$ cat config.mk
export PLATFORM = ihp-sg13g2
export DESIGN_NAME = sw2_debounce
export DESIGN_NICKNAME = d
export VERILOG_FILES = /design/src/rtl/sw2_debounce.sv
export SDC_FILE = /design/constraint.sdc
export NUM_CORES = 1
export LEC_CHECK = 0
export BUFFER_PORTS_ARGS = -buffer_cell sg13g2_buf_2
export CAP_MARGIN = 20
export CORE_MARGIN = 35
export CORE_UTILIZATION = 45
export CTS_BUF_LIST = sg13g2_buf_4
export CTS_CLUSTER_SIZE = 4
export DETAILED_ROUTE_END_ITERATION = 16
export PLACE_DENSITY_LB_ADDON = 0.1
export SLEW_MARGIN = 20
export SYNTH_ARGS = -nofsm -noshare
export SYNTH_HDL_FRONTEND = slang
export SYNTH_SLANG_ARGS = --single-unit
$ cat constraint.sdc
create_clock -name clk -period 1.7 [get_ports clk]
set_clock_uncertainty 0.2 [all_clocks]
set_input_delay 0.255 -clock clk [delete_from_list [all_inputs] [get_ports clk]]
set_output_delay 0.255 -clock clk [all_outputs]
set_load 0.02 [all_outputs]
$ cat src/rtl/sw2_debounce.sv
// sw2_debounce: two-channel switch conditioner in front of the and/or gate block.
// Each raw switch goes through a SYNC_STAGES-deep synchroniser and then a small
// IDLE/COUNT debounce FSM. A new level is accepted only after it has been seen
// at the synchroniser output for STABLE_CNT consecutive rising edges.
// Optional macro DEBOUNCE_EDGE_EN builds the registered one-cycle rise/fall
// pulse outputs. Without the macro those four ports are tied to 0.
module sw2_debounce #(
    parameter int SYNC_STAGES = 2,
    parameter int STABLE_CNT  = 50000,
    parameter int CNT_W       = 16
) (
    input  logic clk,
    input  logic rst_n,
    input  logic sw1_in,
    input  logic sw2_in,
    output logic x1,
    output logic x2,
    output logic x1_rise,
    output logic x1_fall,
    output logic x2_rise,
    output logic x2_fall
);

    typedef enum logic {
        IDLE  = 1'b0,
        COUNT = 1'b1
    } state_t;

    // Final count value: reaching it while the new level still holds means
    // STABLE_CNT consecutive edges have been observed.
    localparam logic [CNT_W-1:0] CNT_LAST = CNT_W'(STABLE_CNT - 1);

    logic [1:0] sw_raw;
    logic [1:0] x_all;
    logic [1:0] rise_all;
    logic [1:0] fall_all;

    assign sw_raw = {sw2_in, sw1_in};

    generate
        for (genvar gi = 0; gi < 2; gi++) begin : g_ch
            logic [SYNC_STAGES-1:0] sync_q;
            logic [SYNC_STAGES-1:0] sync_d;
            logic                   s;
            state_t                 state_q;
            state_t                 state_d;
            logic [CNT_W-1:0]       cnt_q;
            logic [CNT_W-1:0]       cnt_d;
            logic                   x_q;
            logic                   x_d;
            logic                   accept;

            assign s = sync_q[SYNC_STAGES-1];

            // Shift the raw switch into the synchroniser chain, oldest bit at the top.
            always_comb begin
                sync_d = {sync_q[SYNC_STAGES-2:0], sw_raw[gi]};
            end

            // Debounce FSM: count consecutive edges where s differs from x.
            always_comb begin
                state_d = state_q;
                cnt_d   = cnt_q;
                accept  = 1'b0;
                case (state_q)
                    IDLE: begin
                        cnt_d = '0;
                        if (s != x_q) begin
                            if (STABLE_CNT == 1) begin
                                accept = 1'b1;
                            end else begin
                                state_d = COUNT;
                                cnt_d   = CNT_W'(1);
                            end
                        end
                    end
                    COUNT: begin
                        if (s == x_q) begin
                            // Bounced back before the level settled: drop it.
                            state_d = IDLE;
                            cnt_d   = '0;
                        end else if (cnt_q == CNT_LAST) begin
                            accept  = 1'b1;
                            state_d = IDLE;
                            cnt_d   = '0;
                        end else begin
                            cnt_d = cnt_q + CNT_W'(1);
                        end
                    end
                    default: begin
                        state_d = IDLE;
                        cnt_d   = '0;
                    end
                endcase
                x_d = accept ? s : x_q;
            end

            // Synchroniser, FSM and debounced level registers.
            always_ff @(posedge clk or negedge rst_n) begin
                if (!rst_n) begin
                    sync_q  <= '0;
                    state_q <= IDLE;
                    cnt_q   <= '0;
                    x_q     <= 1'b0;
                end else begin
                    sync_q  <= sync_d;
                    state_q <= state_d;
                    cnt_q   <= cnt_d;
                    x_q     <= x_d;
                end
            end

            assign x_all[gi] = x_q;

`ifdef DEBOUNCE_EDGE_EN
            logic rise_q;
            logic rise_d;
            logic fall_q;
            logic fall_d;

            // Edge pulses are decided in the same cycle as the x update.
            always_comb begin
                rise_d = accept & s;
                fall_d = accept & ~s;
            end

            // Pulse registers, so each pulse lines up with the new x value.
            always_ff @(posedge clk or negedge rst_n) begin
                if (!rst_n) begin
                    rise_q <= 1'b0;
                    fall_q <= 1'b0;
                end else begin
                    rise_q <= rise_d;
                    fall_q <= fall_d;
                end
            end

            assign rise_all[gi] = rise_q;
            assign fall_all[gi] = fall_q;
`else
            assign rise_all[gi] = 1'b0;
            assign fall_all[gi] = 1'b0;
`endif
        end
    endgenerate

    assign x1      = x_all[0];
    assign x2      = x_all[1];
    assign x1_rise = rise_all[0];
    assign x1_fall = fall_all[0];
    assign x2_rise = rise_all[1];
    assign x2_fall = fall_all[1];

endmodule
==> results of run 1 <==
flip-flops by register name, summed over array words and instances (netlist names):
signal,count
g_ch.cnt_q,32
g_ch.state_q,2
g_ch.sync_q,4
x1,1
x2,1
what timing repair did:
| item | 4_1_cts | 5_1_grt |
|---|---|---|
| hold buffers | 4 | 0 |
| setup endpoints to repair | 0 | 0 |
| hold endpoints to repair | 4 | 0 |
area by class of cell:
type / instances / area (um^2)
Sequential cell: 40 / 1960
Clock buffer: 9 / 131
Timing Repair Buffer: 19 / 187
Multi-Input combinational cell: 133 / 1360
Tie cell: 4 / 29.0
Fill cell: 414 / 3550
Inverter: 8 / 43.5
through the flow:
step	setup WS, ns	instances
3_3_place_gp	0.341	200
6_report	0.303	213
4_1_cts	0.315	213
3_5_place_dp	0.334	200
5_1_grt	0.203	213
2_1_floorplan	0.431	194
cell families (layout without fill, tap and decap cells):
group | count (synthesis) | count (layout) | share of synthesized area [%]
other cells | 1 | 4 | 0.210
compound gates | 8 | 8 | 2.21
mux | 3 | 3 | 1.58
xor+xnor | 29 | 29 | 12.2
simple gates | 93 | 93 | 23.6
flops | 40 | 40 | 56.8
buf+inv | 17 | 36 | 3.42
layer usage:
| metal | vias to the layer above | global-route usage (%) | routed length [um] |
|---|---|---|---|
| Metal2 | 583 | 7.24 | 2630 |
| Metal4 | 0 | 0 | 139 |
| Metal3 | 20 | 4.62 | 2120 |
| Metal1 | 713 | - | - |
| Metal5 | - | 0 | 0 |
power by group through the flow:
stage	logic [W]	registers (W)	clock network, W
2_1_floorplan	0.0000196	0.00130	0
3_3_place_gp	0.0000383	0.00130	0
3_5_place_dp	0.0000388	0.00130	0
4_1_cts	0.0000444	0.00128	0.000411
5_1_grt	0.0000497	0.00128	0.000443
6_report	0.0000445	0.00129	0.000394
worst max path at each step:
stage / endpoint / slack, ns
floorplan: x1 / 0.43
global placement: x2 / 0.34
detailed placement: g_ch[1].cnt_q[12] / 0.33
CTS: g_ch[1].cnt_q[12] / 0.31
global route: g_ch[1].cnt_q[12] / 0.20
finish: g_ch[1].cnt_q[12] / 0.30
synth_stat cells, drive strengths merged:
| library cell | number |
|---|---|
| dfrbpq | 40 |
| nor2 | 38 |
| xnor2 | 20 |
| nand4 | 12 |
| buf | 9 |
| nand2 | 9 |
| nor4 | 9 |
| xor2 | 9 |
| inv | 8 |
| nand3 | 8 |
| nor3 | 6 |
| a21oi | 4 |
| and2 | 4 |
| mux2 | 3 |
| o21ai | 3 |
| and4 | 2 |
| nand2b | 2 |
| nor2b | 2 |
| a21o | 1 |
| or4 | 1 |
| tielo | 1 |
==> results.sh, run 1 <==
export IMPL_setup_viol=0
export IMPL_syn2layout_area_growth_pct=7.68
export IMPL_insertion_delay_ns=0.22
export IMPL_grt_pass1_wl_um=7970
export IMPL_synth_cell_type_count=23
export IMPL_hold_slack_ns=0.0750
export IMPL_arrival_ns=1.30
export IMPL_utilization_pct=51.1
export IMPL_placementRows=22
export IMPL_routed_wl_um=4900
export IMPL_rsz0062_at_grt="false"
export IMPL_grt_max_degree=9
export IMPL_diodes=0
export IMPL_critPathSlowestCell="nor4_1"
export IMPL_drive_above_1_share_pct=7.51
export IMPL_p_seq_share_pct=74.5
export IMPL_cts_made_buffers=9
export IMPL_portBuffers=5
export IMPL_grt_overflow=0
export IMPL_total_power_w=0.00172
export IMPL_start_kind="register"
export IMPL_crit_path_end_kind="register"
export IMPL_htree_levels=3
export IMPL_crit_cells=4
export IMPL_p_int_w=0.00149
export IMPL_netlist_instances=191
export IMPL_rr_endpoint="g_ch[1].cnt_q[12]"
export IMPL_cts_buffer_depth=2
export IMPL_die_w_um=158
export IMPL_grt_pass1_vias=1324
export IMPL_worst_path_max_fanout=6
export IMPL_ir_drop_mv=3.32
export IMPL_slowest_delay_ns=0.30
export IMPL_avgSynthCellArea_um2=18.1
export IMPL_power_leakage_nw=235
export IMPL_worst_slew_pin_slew_ns=0.376
export IMPL_grt_antenna_before_repair=0
export IMPL_drv_fanout=0
export IMPL_power_frac_comb_pct=2.6
export IMPL_tritoncts="built"
export IMPL_yosysWarnings=1
export IMPL_crit_chain="nand4_1 > nor4_1 > nand2_1 > mux2_1"
export IMPL_final_area_um2=3710
export IMPL_nWellTaps=0
export IMPL_cts_setup_buffers=0
export IMPL_synth_seq_cells=40
export IMPL_slew_headroom_pct=85.0
export IMPL_placed_area_um2=3520
export IMPL_ys_seq_area_share_pct=56.8
export IMPL_dr_first_iter_drc_count=74
export IMPL_finalHoldViolations=0
export IMPL_dieArea_um2=24800
export IMPL_layout_common_cells="40 x dfrbpq_1, 38 x nor2_1, 20 x xnor2_1"
export IMPL_rrSetupSlack_ns=0.30
export IMPL_slew_violations=0
export IMPL_critPathKind="register to register"
export IMPL_rr_worst_depth=4
export IMPL_cp_num_buf_inv=0
export IMPL_yosys_top_cells_area="dfrbpq_1 57%, xnor2_1 8.4%, nor2_1 8.0%"
export IMPL_worstPathRequired_ns=1.61
export IMPL_vias_per_cell=6.18
export IMPL_wire_per_inst_um=23.0
export IMPL_outcome="complete, no violations"
export IMPL_core_um2=7260
export IMPL_layout_commonest_cell="dfrbpq_1"
export IMPL_io_pins=10
export IMPL_route_detailed_drc=0
export IMPL_nets=219
export IMPL_p_per_area_nw_per_um2=464
export IMPL_finalCritPeriodShare_pct=82.2
export IMPL_syn_area_um2=3450
export IMPL_clock_power_share_pct=22.9
export IMPL_ctsResizeCount=0
export IMPL_antenna_left=0
export IMPL_startpoint="g_ch[1].cnt_q[0]"
export IMPL_switchingPower_w=0.000236
export IMPL_fmax_ghz=0.716
export IMPL_finalWeightedCongestion=0.494
export IMPL_yosys_area_top_type="dfrbpq_1"
export IMPL_synth_top_area_share_pct=56.8
export IMPL_fin_crit_ns=1.40
export IMPL_die_h_um=158
export IMPL_clock_sinks=40
export IMPL_clockRootBuffer="buf_4"
export IMPL_start_util_pct=47.5
export IMPL_drv_cap=0
export IMPL_clk_pin_slew_ns=0.04
export IMPL_r2r_start="g_ch[1].cnt_q[0]"
export IMPL_drt_pass1_iterations=4
export IMPL_sw_frac_of_total_pct=13.7
export IMPL_vias=1316
export IMPL_tns_ns=0
export IMPL_hold_class="primary input to asynchronous set/reset pin"
export IMPL_grt_usage_pct=2.90
export IMPL_cpLargestDelayFamily="simple AND/OR/NAND/NOR gates"
export IMPL_dp_hpwl_um=3610
Note: power is estimated with default switching activity, not from simulation.
==> run 2, diff against run 1 <==
- clock period: 1.7 -> 1.2 ns (I/O delays scaled with it)
==> run 2 against run 1 <==
Net effect:
- non-clock buffer count up 36
- register-to-register slack worse by 0.32 ns
- largest cell class unchanged
- the flow now finishes with violations (negative hold slack, negative setup slack)
- die area unchanged
- critical path type unchanged
- largest power group unchanged
- highest routed layer unchanged
==> results.sh, run 2 (synthesized netlist as in run 1, its figures left out) <==
export IMPL_outcome="finished, violations left"
export IMPL_failed_checks="negative hold slack, negative setup slack"
export IMPL_portBuffers=5
export IMPL_drt_pass1_iterations=4
export IMPL_grt_pass1_wl_um=8680
export IMPL_start_util_pct=47.5
export IMPL_largest_reg_flops=32
export IMPL_drive_above_1_share_pct=19.1
export IMPL_die_h_um=158
export IMPL_dp_hpwl_um=4010
export IMPL_sw_frac_of_total_pct=14.7
export IMPL_worstPathRequired_ns=1.12
export IMPL_rr_worst_depth=6
export IMPL_dr_first_iter_drc_count=112
export IMPL_die_w_um=158
export IMPL_setup_viol=4
export IMPL_clock_power_share_pct=24.2
export IMPL_start_kind="register"
export IMPL_wl_metal2_um=2920
export IMPL_rsz0062_at_grt="true"
export IMPL_syn2layout_area_growth_pct=21.0
export IMPL_route_detailed_drc=0
export IMPL_diodes=0
export IMPL_setup_slack_ns=-0.0180
export IMPL_p_per_area_nw_per_um2=599
export IMPL_io_pins=10
export IMPL_drv_cap=0
export IMPL_insertion_delay_ns=0.23
export IMPL_top_regs="g_ch.cnt_q: 32 flops, g_ch.sync_q: 4 flops, g_ch.state_q: 2 flops"
export IMPL_wire_per_inst_um=21.4
export IMPL_grt_usage_pct=3.10
export IMPL_switchingPower_w=0.000368
export IMPL_htree_levels=3
export IMPL_place_worst_setup_slack_ns=-0.0275
export IMPL_hold_class="register to register"
export IMPL_fill_cells=394
export IMPL_finalHoldViolations=1
export IMPL_grt_use_metal2_pct=7.26
export IMPL_p_seq_share_pct=72.7
export IMPL_grt_overflow=0
export IMPL_slew_headroom_pct=90.7
export IMPL_drv_fanout=0
export IMPL_clock_sinks=40
export IMPL_clk_pin_slew_ns=0.04
export IMPL_largest_register="g_ch.cnt_q"
export IMPL_crit_path_end_kind="register"
export IMPL_nWellTaps=0
export IMPL_fin_crit_ns=1.22
export IMPL_wl_metal3_um=2520
export IMPL_antenna_left=0
export IMPL_worst_slew_pin_slew_ns=0.234
export IMPL_worst_path_max_fanout=4
export IMPL_layout_common_cells="35 x nor2_1, 35 x buf_1, 33 x dfrbpq_1"
export IMPL_placementRows=22
export IMPL_cts_made_buffers=9
export IMPL_grt_util_metal3_pct=5.34
export IMPL_clockRootBuffer="buf_4"
export IMPL_routed_wl_um=5490
export IMPL_power_frac_comb_pct=3.0
export IMPL_grt_busiest_layer="Metal2"
export IMPL_vias_per_cell=5.57
export IMPL_nets=255
export IMPL_core_um2=7260
export IMPL_hold_slack_ns=-0.000949
export IMPL_arrival_ns=1.14
export IMPL_grt_util_metal4_pct=0
export IMPL_finalWeightedCongestion=0.497
export IMPL_dr_wl_metal4_um=50
export IMPL_tritoncts="built"
export IMPL_slew_violations=0
export IMPL_p_int_w=0.00213
export IMPL_dieArea_um2=24800
export IMPL_cts_buffer_depth=2
export IMPL_grt_pass1_vias=1488
export IMPL_vias=1426
export IMPL_grt_antenna_before_repair=0
export IMPL_utilization_pct=57.5
export IMPL_power_leakage_nw=210
export IMPL_grt_max_degree=9
export IMPL_critPathKind="register to register"
export IMPL_fmax_ghz=0.821
export IMPL_min_path_cells=0
export IMPL_ir_drop_mv=3.40
export IMPL_finalCritPeriodShare_pct=102
run 2: cell count changes in the layout (fill, tap and decap cells not counted), moves of 2 or more:
| cell | change |
|---|---|
| buf_1 | +27 |
| buf_2 | +8 |
| buf_4 | +2 |
| dfrbpq_1 | -7 |
| dfrbpq_2 | +7 |
| inv_1 | +7 |
| nor2_1 | -3 |
| nor2_2 | +3 |
| nor3_1 | -3 |
| nor3_2 | +3 |
| nor4_1 | -8 |
| nor4_2 | +8 |
run 2: power by group through the flow:
stage / Clock, W / Sequential, W / Combinational, W
5_1_grt: 0.000681 / 0.00182 / 0.0000851
6_report: 0.000606 / 0.00182 / 0.0000759
3_3_place_gp: 0 / 0.00184 / 0.0000652
4_1_cts: 0.000619 / 0.00182 / 0.0000738
3_5_place_dp: 0 / 0.00184 / 0.0000676
2_1_floorplan: 0 / 0.00184 / 0.0000280
run 2: per-layer routing:
metal   vias up  part of all wire [%]
Metal3       12                    46
Metal2      618                    53
Metal4        0                  0.91
Metal1      796                     -
Metal5        -                     0
run 2: layout make-up:
class                           count  area (um^2)  area share, %
Timing Repair Buffer               55          468           11.2
Tie cell                            4         29.0          0.695
Clock inverter                      7         38.1          0.913
Sequential cell                    40         1970           47.2
Inverter                            8         43.5           1.04
Clock buffer                        9          131           3.13
Multi-Input combinational cell    133         1490           35.8
run 2: critical path, stage by stage (launching register included):
cell and delay [ns]:
dfrbpq_2 0.19, nand4_1 0.18, buf_2 0.14, nor4_2 0.16
buf_1 0.12, xnor2_1 0.09, nor2_1 0.04
run 2: stage by stage:
step | hold WS, ns | area [um^2] | power (W) | instances | setup TNS, ns
finish | -0.000949 | 4170 | 0.00250 | 256 | -0.0422
floorplan | -0.0164 | 3500 | 0.00187 | 194 | 0
CTS | 0.00143 | 4000 | 0.00251 | 247 | -0.0255
global route | 0.00503 | 4170 | 0.00258 | 256 | -0.751
detailed placement | -0.0107 | 3760 | 0.00191 | 228 | -0.0333
global placement | -0.0131 | 3760 | 0.00190 | 228 | 0
run 2: final timing paths:
| kind | from | to | slack, ns |
|---|---|---|---|
| min in group asynchronous | rst_n | x1 | 0.35 |
| setup / recovery | g_ch[1].cnt_q[1] | g_ch[1].cnt_q[14] | -0.02 |
| hold reg to reg | g_ch[0].sync_q[0] | g_ch[0].sync_q[1] | -0.0009 |
| hold / removal | g_ch[0].sync_q[0] | g_ch[0].sync_q[1] | -0.0009 |
| setup reg to reg | g_ch[1].cnt_q[1] | g_ch[1].cnt_q[14] | -0.02 |
| max in group asynchronous | rst_n | g_ch[1].cnt_q[7] | 0.15 |
run 2: timing repair:
action | in CTS | in global routing
gates resized for setup | 4 | 21
setup endpoints to repair | 7 | 22
hold buffers | 3 | 0
pin swaps | 3 | 18
hold endpoints to repair | 5 | 0
setup buffers | 0 | 9
==> run 3, diff against run 2 <==
- RECOVER_POWER: not set -> 25
- clock period: 1.2 -> 1 ns (I/O delays scaled with it)
==> run 3 against run 2 <==
Net effect:
- the flow still finishes with violations (negative hold slack, negative setup slack)
- flip-flop and latch count unchanged
- count of clock-buffer cells in the layout did not move
- wire length is 5.7% higher
- die area stayed put
- global-route usage grew 0.064 points
- cell count grew 13%
- sequential share of layout area is 3.6 points lower
- sequential power up 20%
- via count rose by 12%
- total power rose by 20%
- highest routed layer unchanged
- critical path depth unchanged
==> results.sh, run 3 (synthesized netlist as in run 1, its figures left out) <==
export IMPL_layout_common_cells="55 x buf_1, 34 x nor2_1, 27 x dfrbpq_1"
export IMPL_grt_util_metal4_pct=0
export IMPL_drt_pass1_iterations=4
export IMPL_rr_endpoint="g_ch[0].cnt_q[14]"
export IMPL_grt_pass1_wl_um=9030
export IMPL_diodes=0
export IMPL_dieArea_um2=24800
export IMPL_slew_headroom_pct=91.1
export IMPL_route_detailed_drc=0
export IMPL_io_pins=10
export IMPL_r2r_start="g_ch[0].cnt_q[3]"
export IMPL_finalCritPeriodShare_pct=122
export IMPL_p_per_area_nw_per_um2=662
export IMPL_arrival_ns=1.13
export IMPL_rr_worst_depth=6
export IMPL_layout_commonest_cell="buf_1"
export IMPL_fin_crit_ns=1.22
export IMPL_finalHoldViolations=1
export IMPL_cts_buffer_depth=2
export IMPL_ir_drop_mv=5.45
export IMPL_min_path_cells=0
export IMPL_multi_input_area_um2=1550
export IMPL_clock_sinks=40
export IMPL_rsz0062_at_grt="true"
export IMPL_failed_checks="negative hold slack, negative setup slack"
export IMPL_largest_register="g_ch.cnt_q"
export IMPL_start_util_pct=47.5
export IMPL_outcome="finished, violations left"
export IMPL_drv_cap=0
export IMPL_routed_wl_um=5800
export IMPL_setup_viol=46
export IMPL_htree_levels=3
export IMPL_utilization_pct=62.6
export IMPL_portBuffers=5
export IMPL_drive_above_1_share_pct=26.6
export IMPL_rrSetupSlack_ns=-0.22
export IMPL_core_um2=7260
export IMPL_critPathKind="register to register"
export IMPL_top_regs="g_ch.cnt_q: 32 flops, g_ch.sync_q: 4 flops, g_ch.state_q: 2 flops"
export IMPL_vias=1591
export IMPL_antenna_left=0
export IMPL_die_h_um=158
export IMPL_regArea_um2=1980
export IMPL_fill_cells=371
export IMPL_dp_hpwl_um=4110
export IMPL_setup_slack_ns=-0.219
export IMPL_cts_made_buffers=9
export IMPL_nWellTaps=0
export IMPL_insertion_delay_ns=0.23
export IMPL_grt_util_metal3_pct=5.42
export IMPL_total_power_w=0.00301
export IMPL_grt_antenna_before_repair=0
export IMPL_syn2layout_area_growth_pct=31.8
export IMPL_slew_violations=0
export IMPL_grt_pass1_vias=1600
export IMPL_nets=288
export IMPL_grt_overflow=0
export IMPL_grt_busiest_layer="Metal2"
export IMPL_hold_class="register to register"
export IMPL_worstPathRequired_ns=0.91
export IMPL_die_w_um=158
export IMPL_grt_max_degree=9
export IMPL_grt_use_metal2_pct=7.44
export IMPL_dr_first_iter_drc_count=105
export IMPL_crit_path_end_kind="register"
export IMPL_finalWeightedCongestion=0.492
export IMPL_largest_reg_flops=32
export IMPL_clk_pin_slew_ns=0.04
export IMPL_place_inst=248
export IMPL_placementRows=22
export IMPL_vias_per_cell=5.51
export IMPL_worst_slew_pin_slew_ns=0.223
export IMPL_start_kind="register"
export IMPL_drv_fanout=0
export IMPL_holdCritStartpoint="g_ch[0].sync_q[0]"
export IMPL_clockRootBuffer="buf_4"
export IMPL_power_leakage_nw=191
export IMPL_fmax_ghz=0.821
export IMPL_wire_per_inst_um=20.1
export IMPL_final_cells=289
export IMPL_tns_ns=-5.06
export IMPL_worst_path_max_fanout=5
export IMPL_tritoncts="built"
export IMPL_hold_slack_ns=-0.00234
export IMPL_min_to="g_ch[0].sync_q[1]"
export IMPL_grt_usage_pct=3.17
==> run 3: changes by cell type in the layout (fill, tap and decap cells not counted), sizes merged <==
cell / delta
buf: +32
dlygate4sd3: +1
==> run 3: area by class of cell <==
cell class	count	share of cell area (%)
Inverter	8	0.958
Tie cell	4	0.638
Clock buffer	9	2.87
Sequential cell	40	43.6
Timing Repair Buffer	88	17.0
Multi-Input combinational cell	133	34.1
Clock inverter	7	0.838
==> run 3: per-layer routing <==
layer / part of all wire, % / routed length, um
Metal4: 1.8 / 102
Metal5: 0 / 0
Metal2: 53 / 3070
Metal3: 45 / 2630
==> run 3: worst max-delay path by stage <==
stage	start	to	slack [ns]	depth (start not counted)
6_report	g_ch[0].cnt_q[3]	g_ch[0].cnt_q[14]	-0.22	6
5_1_grt	g_ch[0].cnt_q[3]	g_ch[0].cnt_q[14]	-0.31	6
4_1_cts	g_ch[0].cnt_q[1]	g_ch[0].cnt_q[6]	-0.18	5
3_5_place_dp	g_ch[0].cnt_q[3]	g_ch[0].cnt_q[9]	-0.21	6
3_3_place_gp	g_ch[0].cnt_q[6]	x1	-0.19	4
2_1_floorplan	g_ch[0].cnt_q[0]	g_ch[0].cnt_q[14]	-0.18	5
==> run 3: worst max-delay path, stage by stage, from the launching register on <==
cell,delay (ns)
dfrbpq_2,0.19
nand4_1,0.16
buf_2,0.14
buf_1,0.08
nor4_2,0.16
xnor2_1,0.12
nor2_1,0.05
==> run 3: stage by stage <==
step	cell area, um^2	setup slack [ns]
finish	4550	-0.219
global route	4550	-0.315
CTS	4380	-0.181
detailed placement	4010	-0.206
global placement	4010	-0.195
floorplan	3560	-0.179
==> run 3: what timing repair did <==
item,in CTS,in global routing
pin swaps,16,18
gates resized for setup,17,16
endpoints found under the setup margin,28,32
setup buffers,7,14
endpoints found under the hold margin,4,0
hold buffers,4,0
==> run 3: where the power goes <==
| group | total (W) | switching, W | internal [W] |
|---|---|---|---|
| registers | 0.00218 | 0.00000749 | 0.00218 |
| clock network | 0.000722 | 0.000371 | 0.000351 |
| logic | 0.000106 | 0.0000608 | 0.0000452 |
